**src/rtl/demux_pkg.sv**
```systemverilog
// demux_pkg: shared types and constants for the demux_stream slice.
//   demux_state_t : packet-lock FSM states (IDLE, LOCK)
//   CNT_W         : width of the per-channel delivered-beat counters
// Optional feature macro used by the slice: DEMUX_CNT_EN (per-channel beat counters).
package demux_pkg;

   typedef enum logic [0:0] {
      IDLE = 1'b0,
      LOCK = 1'b1
   } demux_state_t;

   localparam int CNT_W = 16;

endpackage

```
**src/rtl/demux_slot.sv**
```systemverilog
// demux_slot: one-entry output register with valid/ready for a single channel.
// Ports:
//   clk, rst_n          : clock, asynchronous active-low reset
//   load                : capture in_data/in_last this edge (wins over drain)
//   in_data, in_last    : beat to capture
//   ready               : downstream sink ready
//   out_data, out_last  : held beat (not zeroed when drained)
//   out_valid           : slot holds a beat
//   cnt                 : delivered-beat counter, only with DEMUX_CNT_EN
module demux_slot
   import demux_pkg::*;
#(
   parameter int W = 4
) (
   input  logic             clk,
   input  logic             rst_n,
   input  logic             load,
   input  logic [W-1:0]     in_data,
   input  logic             in_last,
   input  logic             ready,
   output logic [W-1:0]     out_data,
   output logic             out_last,
   output logic             out_valid
`ifdef DEMUX_CNT_EN
   ,
   output logic [CNT_W-1:0] cnt
`endif
);

   logic [W-1:0] data_r;
   logic         last_r;
   logic         valid_r;

   // Slot register: a load overrides a simultaneous drain so there is no bubble.
   always_ff @(posedge clk or negedge rst_n) begin
      if (!rst_n) begin
         data_r  <= '0;
         last_r  <= 1'b0;
         valid_r <= 1'b0;
      end else if (load) begin
         data_r  <= in_data;
         last_r  <= in_last;
         valid_r <= 1'b1;
      end else if (ready) begin
         valid_r <= 1'b0;
      end else begin
         valid_r <= valid_r;
      end
   end

   assign out_data  = data_r;
   assign out_last  = last_r;
   assign out_valid = valid_r;

`ifdef DEMUX_CNT_EN
   logic [CNT_W-1:0] cnt_r;

   // Delivered-beat counter: counts output handshakes, wraps naturally.
   always_ff @(posedge clk or negedge rst_n) begin
      if (!rst_n) begin
         cnt_r <= '0;
      end else if (valid_r && ready) begin
         cnt_r <= cnt_r + CNT_W'(1);
      end else begin
         cnt_r <= cnt_r;
      end
   end

   assign cnt = cnt_r;
`endif

endmodule

```
**src/rtl/demux_stream.sv**
```systemverilog
// demux_stream: 1:N streaming demultiplexer with valid/ready handshake,
// a registered slot per channel and packet-level select locking.
// Ports:
//   clk, rst_n                  : clock, asynchronous active-low reset
//   in_data/in_sel/in_last      : input beat, destination (sampled on packet start), end of packet
//   in_valid / in_ready         : input handshake (in_ready is combinational, independent of in_valid)
//   out_data[k*W +: W]          : channel k beat
//   out_last/out_valid/out_ready: per-channel flags and handshake
//   err                         : one-cycle pulse per beat dropped for an out-of-range select
//   beat_cnt[k*16 +: 16]        : per-channel delivered-beat counters, only with DEMUX_CNT_EN
module demux_stream
   import demux_pkg::*;
#(
   parameter  int W  = 4,
   parameter  int N  = 4,
   localparam int SW = $clog2(N)
) (
   input  logic               clk,
   input  logic               rst_n,
   input  logic [W-1:0]       in_data,
   input  logic [SW-1:0]      in_sel,
   input  logic               in_last,
   input  logic               in_valid,
   output logic               in_ready,
   output logic [N*W-1:0]     out_data,
   output logic [N-1:0]       out_last,
   output logic [N-1:0]       out_valid,
   input  logic [N-1:0]       out_ready,
   output logic               err
`ifdef DEMUX_CNT_EN
   ,
   output logic [N*CNT_W-1:0] beat_cnt
`endif
);

   // N widened by one bit so the range check also works when N == 2**SW.
   localparam logic [SW:0] N_S = (SW+1)'(N);

   demux_state_t  state_r;
   demux_state_t  state_nxt_s;
   logic [SW-1:0] lock_sel_r;
   logic [SW-1:0] lock_sel_nxt_s;
   logic [SW-1:0] eff_sel_s;
   logic          in_range_s;
   logic          sel_ready_s;
   logic          in_xfer_s;
   logic          err_r;
   logic [N-1:0]  load_s;
   logic [N-1:0]  out_valid_s;

   // Effective select: live in_sel at packet start, latched select inside a packet.
   always_comb begin
      eff_sel_s = in_sel;
      case (state_r)
         IDLE:    eff_sel_s = in_sel;
         LOCK:    eff_sel_s = lock_sel_r;
         default: eff_sel_s = in_sel;
      endcase
   end

   // Readiness mux: an out-of-range select matches no slot and stays ready so the beat is dropped.
   always_comb begin
      in_range_s  = ({1'b0, eff_sel_s} < N_S);
      sel_ready_s = 1'b1;
      for (int k = 0; k < N; k++) begin
         if (eff_sel_s == SW'(k)) begin
            sel_ready_s = !out_valid_s[k] || out_ready[k];
         end else begin
            sel_ready_s = sel_ready_s;
         end
      end
   end

   assign in_ready  = sel_ready_s;
   assign in_xfer_s = in_valid && sel_ready_s;

   // Slot load decode: exactly the selected in-range slot on an input transfer.
   always_comb begin
      load_s = '0;
      for (int k = 0; k < N; k++) begin
         load_s[k] = in_xfer_s && (eff_sel_s == SW'(k));
      end
   end

   // Packet-lock FSM next-state logic.
   always_comb begin
      state_nxt_s    = state_r;
      lock_sel_nxt_s = lock_sel_r;
      case (state_r)
         IDLE: begin
            if (in_xfer_s && !in_last) begin
               state_nxt_s    = LOCK;
               lock_sel_nxt_s = in_sel;
            end else begin
               state_nxt_s = IDLE;
            end
         end
         LOCK: begin
            if (in_xfer_s && in_last) begin
               state_nxt_s = IDLE;
            end else begin
               state_nxt_s = LOCK;
            end
         end
         default: begin
            state_nxt_s = IDLE;
         end
      endcase
   end

   // FSM state, locked select and drop-error pulse registers.
   always_ff @(posedge clk or negedge rst_n) begin
      if (!rst_n) begin
         state_r    <= IDLE;
         lock_sel_r <= '0;
         err_r      <= 1'b0;
      end else begin
         state_r    <= state_nxt_s;
         lock_sel_r <= lock_sel_nxt_s;
         err_r      <= in_xfer_s && !in_range_s;
      end
   end

   assign err       = err_r;
   assign out_valid = out_valid_s;

   for (genvar k = 0; k < N; k++) begin : g_slot
      demux_slot #(
         .W (W)
      ) u_slot (
         .clk       (clk),
         .rst_n     (rst_n),
         .load      (load_s[k]),
         .in_data   (in_data),
         .in_last   (in_last),
         .ready     (out_ready[k]),
         .out_data  (out_data[k*W +: W]),
         .out_last  (out_last[k]),
         .out_valid (out_valid_s[k])
`ifdef DEMUX_CNT_EN
         ,
         .cnt       (beat_cnt[k*CNT_W +: CNT_W])
`endif
      );
   end

endmodule

```
**config.mk**
```make
export PLATFORM = asap7
export DESIGN_NAME = demux_stream
export DESIGN_NICKNAME = d
export VERILOG_FILES = /design/src/rtl/demux_pkg.sv /design/src/rtl/demux_slot.sv /design/src/rtl/demux_stream.sv
export SDC_FILE = /design/constraint.sdc
export NUM_CORES = 1
export LEC_CHECK = 0
export BUFFER_PORTS_ARGS = -buffer_cell BUFx2_ASAP7_75t_R
export CAP_MARGIN = 20
export CORE_MARGIN = 1.5
export CORE_UTILIZATION = 53
export CORNER = BC
export DETAILED_ROUTE_END_ITERATION = 10
export MAX_ROUTING_LAYER = M5
export PLACE_DENSITY_LB_ADDON = 0.08
export SKIP_LAST_GASP = 1
export SYNTH_ARGS = -nofsm -noshare
export SYNTH_HDL_FRONTEND = slang
export SYNTH_HIERARCHICAL = 1
export SYNTH_MINIMUM_KEEP_SIZE = 0
export SYNTH_SLANG_ARGS = --single-unit
export TNS_END_PERCENT = 100
```
**constraint.sdc**
```tcl
# times in ps, capacitances in fF
create_clock -name clk -period 260 [get_ports clk]
set_clock_uncertainty 20 [all_clocks]
set_input_delay 26 -clock clk [delete_from_list [all_inputs] [get_ports clk]]
set_output_delay 26 -clock clk [all_outputs]
set_load 5 [all_outputs]
```
==> impl_metrics.csv, run 1 <==
group,metric,value,unit
run_status,status,"completed",
timing,final_max_slew_viol_count,0,
worst_setup_path,required,214,ps
global_route,grt_max_degree,28,
placement,io_buffers,38,
worst_hold_path,hp-class,"in2reg",
run,drv_cap,0,
routing,drcViolationCount,0,
cts,cts_num_sinks,27,
worst_setup_path,arrival,207,ps
layout,syn2layout_area_growth,36.6,%
layout,fillers,192,
cts,clock_latency,38,ps
timing,fmax,3.95,GHz
timing,setup_viol_count_final,0,
cts,cts_tree,"done",
timing,min_period,253,ps
worst_setup_path,worstSetupPathType,"reg2out",
routing,m3_length,200,um
layout,multiInputGateArea,7.07,sq um
floorplan,fp.dieH,9.06,um
global_route,grt_usage,0.0841,
timing,worst_slew_pin_slew,84.8,ps
floorplan,die_area,82.1,sq um
yosys,netlist_instances,141,
cts,path_clk_slew,35,ps
routing,vias_per_cell,5.37,
placement,dp_hpwl,312,um
yosys,yosysWarnings,36,
timing,rsz0062_at_grt,"no",
yosys,syn-cell-area,19.5,sq um
worst_setup_path,startpoint_type,"flip-flop",
routing,drtPass1Iterations,2,
timing,hold_slack,2.64,ps
placement,gp_congestion,0.604,
global_route,grt_pass1_vias,1483,
power_and_ir_drop,leakagePower,12.6,nW
routing,wl_per_cell,1.48,um
global_route,grt_pass1_wl,654,um
worst_setup_path,crit_path_end_kind,"output port",
yosys,synth_area_per_cell,0.138,sq um
global_route,gr-total-overflow,0,
timing,period_share,0.975,
timing,maxSlewHeadroom,0.735,
power_and_ir_drop,power_density,33800,nW/um^2
timing,hold_viol,0,
floorplan,initial_core_util,0.542,
worst_setup_path,crit_fanout,4,
worst_setup_path,max_stage_delay,54,ps
floorplan,io_pins,40,
routing,drt_first_iter_violations,22,
timing,fin_ws,6.62,ps
yosys,ys_types,20,
layout,fin_nets,244,
worst_setup_path,crit_slowest_cell,"DFFASRHQNx1",
yosys,synth_seq_cells,27,
routing,drt_wl_total,403,um
power_and_ir_drop,peakVddDrop,8.49,mV
cts,cts_buffer_depth,2,
floorplan,rows,22,
timing,final.setup.tns,0,ps
placement,post-place-ws,31.2,ps
cts,cts-root-buf,"BUFx2",
routing,wl_m2,126,um
routing,vias,1467,
layout,ff_latch_area,10.2,sq um
routing,m4RoutedLength,44,um
layout,diodes,0,
cts,cts_buffers,3,
worst_setup_path,path_cells,"BUFx3, NOR2x1, AO21x1, OA211x2, OR2x6, BUFx6f",
floorplan,core,35.9,sq um
floorplan,die_width,9.06,um
cts,h-tree-depth,1,
layout,drive_gt1_frac,0.541,
routing,antenna_left,0,
yosys,ys_seq_area_frac,0.526,
logic make-up after synthesis:
family / Yosys count / synth area share
simple gates: 34 / 0.160
buf+inv: 38 / 0.100
other cells: 6 / 0.0135
flops: 27 / 0.526
compound gates: 36 / 0.201
cells in the final DEF, fill, tap and decap left out:
cell and instances:
BUFx3 4, OR2x4 1, INVx2 4, AOI211x1 1, AOI21x1 1, DFFASRHQNx1 27
AND3x1 5, AND2x2 21, NOR2x1 3, OAI21x1 6, INVx4 1, AO21x1 1
OA211x2 5, NAND2x1 1, TIELOx1 1, TIEHIx1 27, OR2x6 1, AND2x4 1
AO21x2 22, BUFx2 63, BUFx6f 1, INVx1 31, OR4x1 1
what timing repair did:
item | 4_1_cts | 5_1_grt
hold endpoints to repair | 52 | 0
endpoints found under the setup margin | 1 | 1
hold buffers | 23 | 0
pin swaps | 1 | 3
gates resized for setup | 0 | 4
setup buffers | 1 | 1
Yosys cell counts (all sizes together):
master     instances  share of area
AND2              22           0.10
NAND2              1         0.0045
AND3               5          0.022
OAI21              6          0.036
DFFASRHQN         27           0.53
AOI21              1         0.0060
AO21              23           0.12
OA211              5          0.030
OR4                1         0.0052
TIELO              1         0.0022
OR2                2          0.012
INV               35          0.082
AOI211             1         0.0090
TIEHI              5          0.011
NOR2               3          0.013
BUF                3          0.019
path summary, 6_finish.rpt:
check,cells after the start,slack (ps),endpoint,startpoint
max,6,7,in_ready,state_r
min,3,3,lock_sel_r[1],in_sel[1]
max reg2reg,8,14,g_slot[3].u_slot/out_data[0],state_r
min reg2reg,2,31,g_slot[2].u_slot/out_last,g_slot[2].u_slot/out_last
max in group asynchronous,4,190,g_slot[2].u_slot/out_data[0],rst_n
min in group asynchronous,4,8,lock_sel_r[1],rst_n
per-stage QoR:
step           power (mW)  cells   util  instance area, sq um
2_1_floorplan       0.683    163      -                  20.4
3_3_place_gp        0.785    244  0.676                  24.3
3_5_place_dp        0.791    244  0.676                  24.3
4_1_cts             0.883    272  0.734                  26.4
5_1_grt             0.929    273  0.740                  26.6
6_report            0.897    273  0.740                  26.6
registers in the layout (all words and copies together), names as in the netlist:
name and cells:
state_r 1, lock_sel_r 2, g_slot.u_slot/out_last 4, g_slot.u_slot/out_valid 4, g_slot.u_slot/out_data 16
metal layers:
metal / share of wire / track usage / vias up
M7: 0 / - / -
M6: 0 / - / 0
M5: 0.074 / 0.0358 / 0
M4: 0.11 / 0.0236 / 31
M3: 0.50 / 0.141 / 95
M2: 0.31 / 0.114 / 766
M1: - / - / 575
final cells by class:
| class | count | share of cell area |
|---|---|---|
| Tie cell | 28 | 0.0461 |
| Inverter | 35 | 0.0598 |
| Tap cell | 44 | 0.0483 |
| Timing Repair Buffer | 65 | 0.183 |
| Multi-Input combinational cell | 70 | 0.266 |
| Clock inverter | 1 | 0.00329 |
| Sequential cell | 27 | 0.385 |
| Clock buffer | 3 | 0.00823 |
where the power goes:
group | switching (mW) | internal (mW)
combinational | 0.297 | 0.247
clock | 0.0494 | 0.0187
sequential | 0.0321 | 0.254
total | 0.378 | 0.519
worst max-delay path, delay by kind of cell, from the launching register on:
kind                   cells  cell delay, ps
flip-flops                 1              54
buffers and inverters      2              34
AND/OR/NAND/NOR            2              27
AO/OA/AOI/OAI              2              52
No activity file was read; power rests on OpenSTA's default activity.
==> inputs of run 2 (changes only) <==
--- a/config.mk
+++ b/config.mk
@@ -9,5 +9,5 @@
 export CAP_MARGIN = 20
 export CORE_MARGIN = 1.5
-export CORE_UTILIZATION = 53
+export CORE_UTILIZATION = 52
 export CORNER = BC
 export DETAILED_ROUTE_END_ITERATION = 10
==> constraint.sdc (replaced) <==
# times in ps, capacitances in fF
create_clock -name clk -period 260 [get_ports clk]
set_clock_uncertainty 20 [all_clocks]
set_input_delay 39 -clock clk [delete_from_list [all_inputs] [get_ports clk]]
set_output_delay 39 -clock clk [all_outputs]
set_load 5 [all_outputs]
==> impl_metrics.csv, run 2 (synthesis results as in run 1) <==
group,metric,value,unit
run_status,status,"finished with violations",
run_status,failed_checks,"negative setup slack",
power_and_ir_drop,combPwrFrac,0.597,
floorplan,io_pins,40,
cts,cts_tree,"done",
layout,final_cells,259,
global_route,grt_pass1_vias,1423,
floorplan,die_width,9.12,um
floorplan,fp.dieH,9.12,um
timing,final_max_slew_viol_count,0,
timing,worst_slew_pin_slew,85.7,ps
cts,cts_buffer_depth,2,
power_and_ir_drop,power_density,34100,nW/um^2
layout,fin_util,0.704,
worst_setup_path,reg2reg_depth,7,
placement,post-place-ws,24.5,ps
timing,fmax,3.84,GHz
timing,final.setup.tns,-0.179,ps
timing,fin_ws,-0.179,ps
worst_setup_path,crit_fanout,4,
routing,drt_wl_total,383,um
worst_setup_path,arrival,201,ps
routing,antenna_left,0,
global_route,use_m3,0.127,
placement,dp.cells,244,
power_and_ir_drop,p_int,504,uW
cts,cts_buffers,3,
layout,fin_nets,230,
global_route,grt_usage,0.0787,
routing,wl_per_cell,1.48,um
timing,setup_viol_count_final,1,
worst_setup_path,required,201,ps
timing,rsz0062_at_grt,"yes",
timing,min_period,260,ps
routing,vias,1391,
worst_setup_path,max_stage_delay,53,ps
placement,io_buffers,38,
placement,dp_hpwl,301,um
worst_setup_path,crit_path_end_kind,"output port",
power_and_ir_drop,leakagePower,11.9,nW
cts,h-tree-depth,1,
run,drv_cap,0,
routing,drtPass1Iterations,4,
routing,vias_per_cell,5.37,
floorplan,initial_core_util,0.537,
global_route,gr-total-overflow,0,
power_and_ir_drop,peakVddDrop,8.65,mV
cts,cts-root-buf,"BUFx2",
cts,path_clk_slew,32,ps
routing,drt_first_iter_violations,30,
global_route,use_m2,0.126,
layout,final_common_cell,"BUFx2",
floorplan,die_area,83.1,sq um
cts,cts_num_sinks,27,
timing,hold_viol,0,
cts,clock_latency,37,ps
layout,largest_reg_flops,16,
routing,drcViolationCount,0,
placement,gp_congestion,0.566,
power_and_ir_drop,seqPwrFrac,0.328,
global_route,grt_busiest_layer,"M3",
global_route,grt_pass1_wl,628,um
floorplan,core,36.2,sq um
worst_setup_path,crit_slowest_cell,"DFFASRHQNx1",
floorplan,rows,22,
timing,period_share,1.00,
worst_setup_path,worstSetupPathType,"reg2out",
timing,hold_slack,1.99,ps
global_route,grt_max_degree,28,
power_and_ir_drop,p_sw_frac,0.422,
worst_hold_path,hp-class,"in2async",
worst_setup_path,startpoint_type,"flip-flop",
global_route,grt_use_m4,0.0153,
worst_setup_path,path_cells,"NOR2x1, OR4x1, OA211x2, OR2x6, BUFx6f",
layout,drive_gt1_frac,0.512,
timing,maxSlewHeadroom,0.732,
layout,final_cell_mix,"BUFx2, INVx1, DFFASRHQNx1, TIEHIx1, AO21x2",
layout,diodes,0,
power_and_ir_drop,power_switching,368,uW
layout,syn2layout_area_growth,31.2,%
power_and_ir_drop,clockPowerShare,0.076,
==> run 2: cell count changes in the layout (fill, tap and decap cells not counted), sizes merged <==
cell	before	now
BUF	68	55
INV	36	35
==> run 2: path summary, 6_finish.rpt <==
check / from / to / slack [ps]
setup / recovery: state_r / in_ready / -0.2
hold / removal: rst_n / g_slot[1].u_slot/out_last / 2
setup reg to reg: state_r / g_slot[3].u_slot/out_data[0] / 19
hold reg to reg: g_slot[0].u_slot/out_valid / g_slot[0].u_slot/out_valid / 19
max in group asynchronous: rst_n / g_slot[0].u_slot/out_last / 198
min in group clk: in_last / state_r / 5
==> run 2: per-layer routing <==
| layer | share of wire | routed length (um) |
|---|---|---|
| M2 | 0.36 | 138 |
| M3 | 0.48 | 182 |
| M4 | 0.086 | 33 |
| M5 | 0.076 | 29 |
| M6 | 0 | 0 |
| M7 | 0 | 0 |
==> run 2: per-stage QoR <==
step | total power, mW | instance area [sq um]
finish | 0.871 | 25.5
global route | 0.901 | 25.5
CTS | 0.876 | 25.5
detailed placement | 0.791 | 24.3
global placement | 0.785 | 24.3
floorplan | 0.683 | 20.4
==> run 2: timing repair <==
action | 4_1_cts | 5_1_grt
gates cloned | 0 | 0
endpoints found under the setup margin | 1 | 1
resized for setup | 4 | 0
setup buffers | 1 | 0
endpoints found under the hold margin | 32 | 0
hold buffers | 10 | 0
pin swaps | 4 | 0
==> run 2: layout make-up <==
type,instances,area (sq um)
well taps,44,1.28
inverters,35,1.59
flip-flops and latches,27,10.2
multi-input cells,70,7.07
repair buffers,51,3.83
clock buffers,4,0.292
fillers,214,10.7
tie cells,28,1.22
==> run 2: power groups by stage <==
stage | Sequential (mW) | Clock (mW) | Combinational (mW)
6_report | 0.285 | 0.0659 | 0.520
5_1_grt | 0.289 | 0.0689 | 0.543
4_1_cts | 0.286 | 0.0668 | 0.523
3_5_place_dp | 0.291 | 0 | 0.500
3_3_place_gp | 0.290 | 0 | 0.495
2_1_floorplan | 0.285 | 0 | 0.397
==> run 2: critical path: cells and delay by family (launching register included) <==
kind	cells	cell delay, ps
buffers and inverters	1	14
AOI/OAI and AO/OA	1	30
and+or+nand+nor	3	65
DFF	1	53
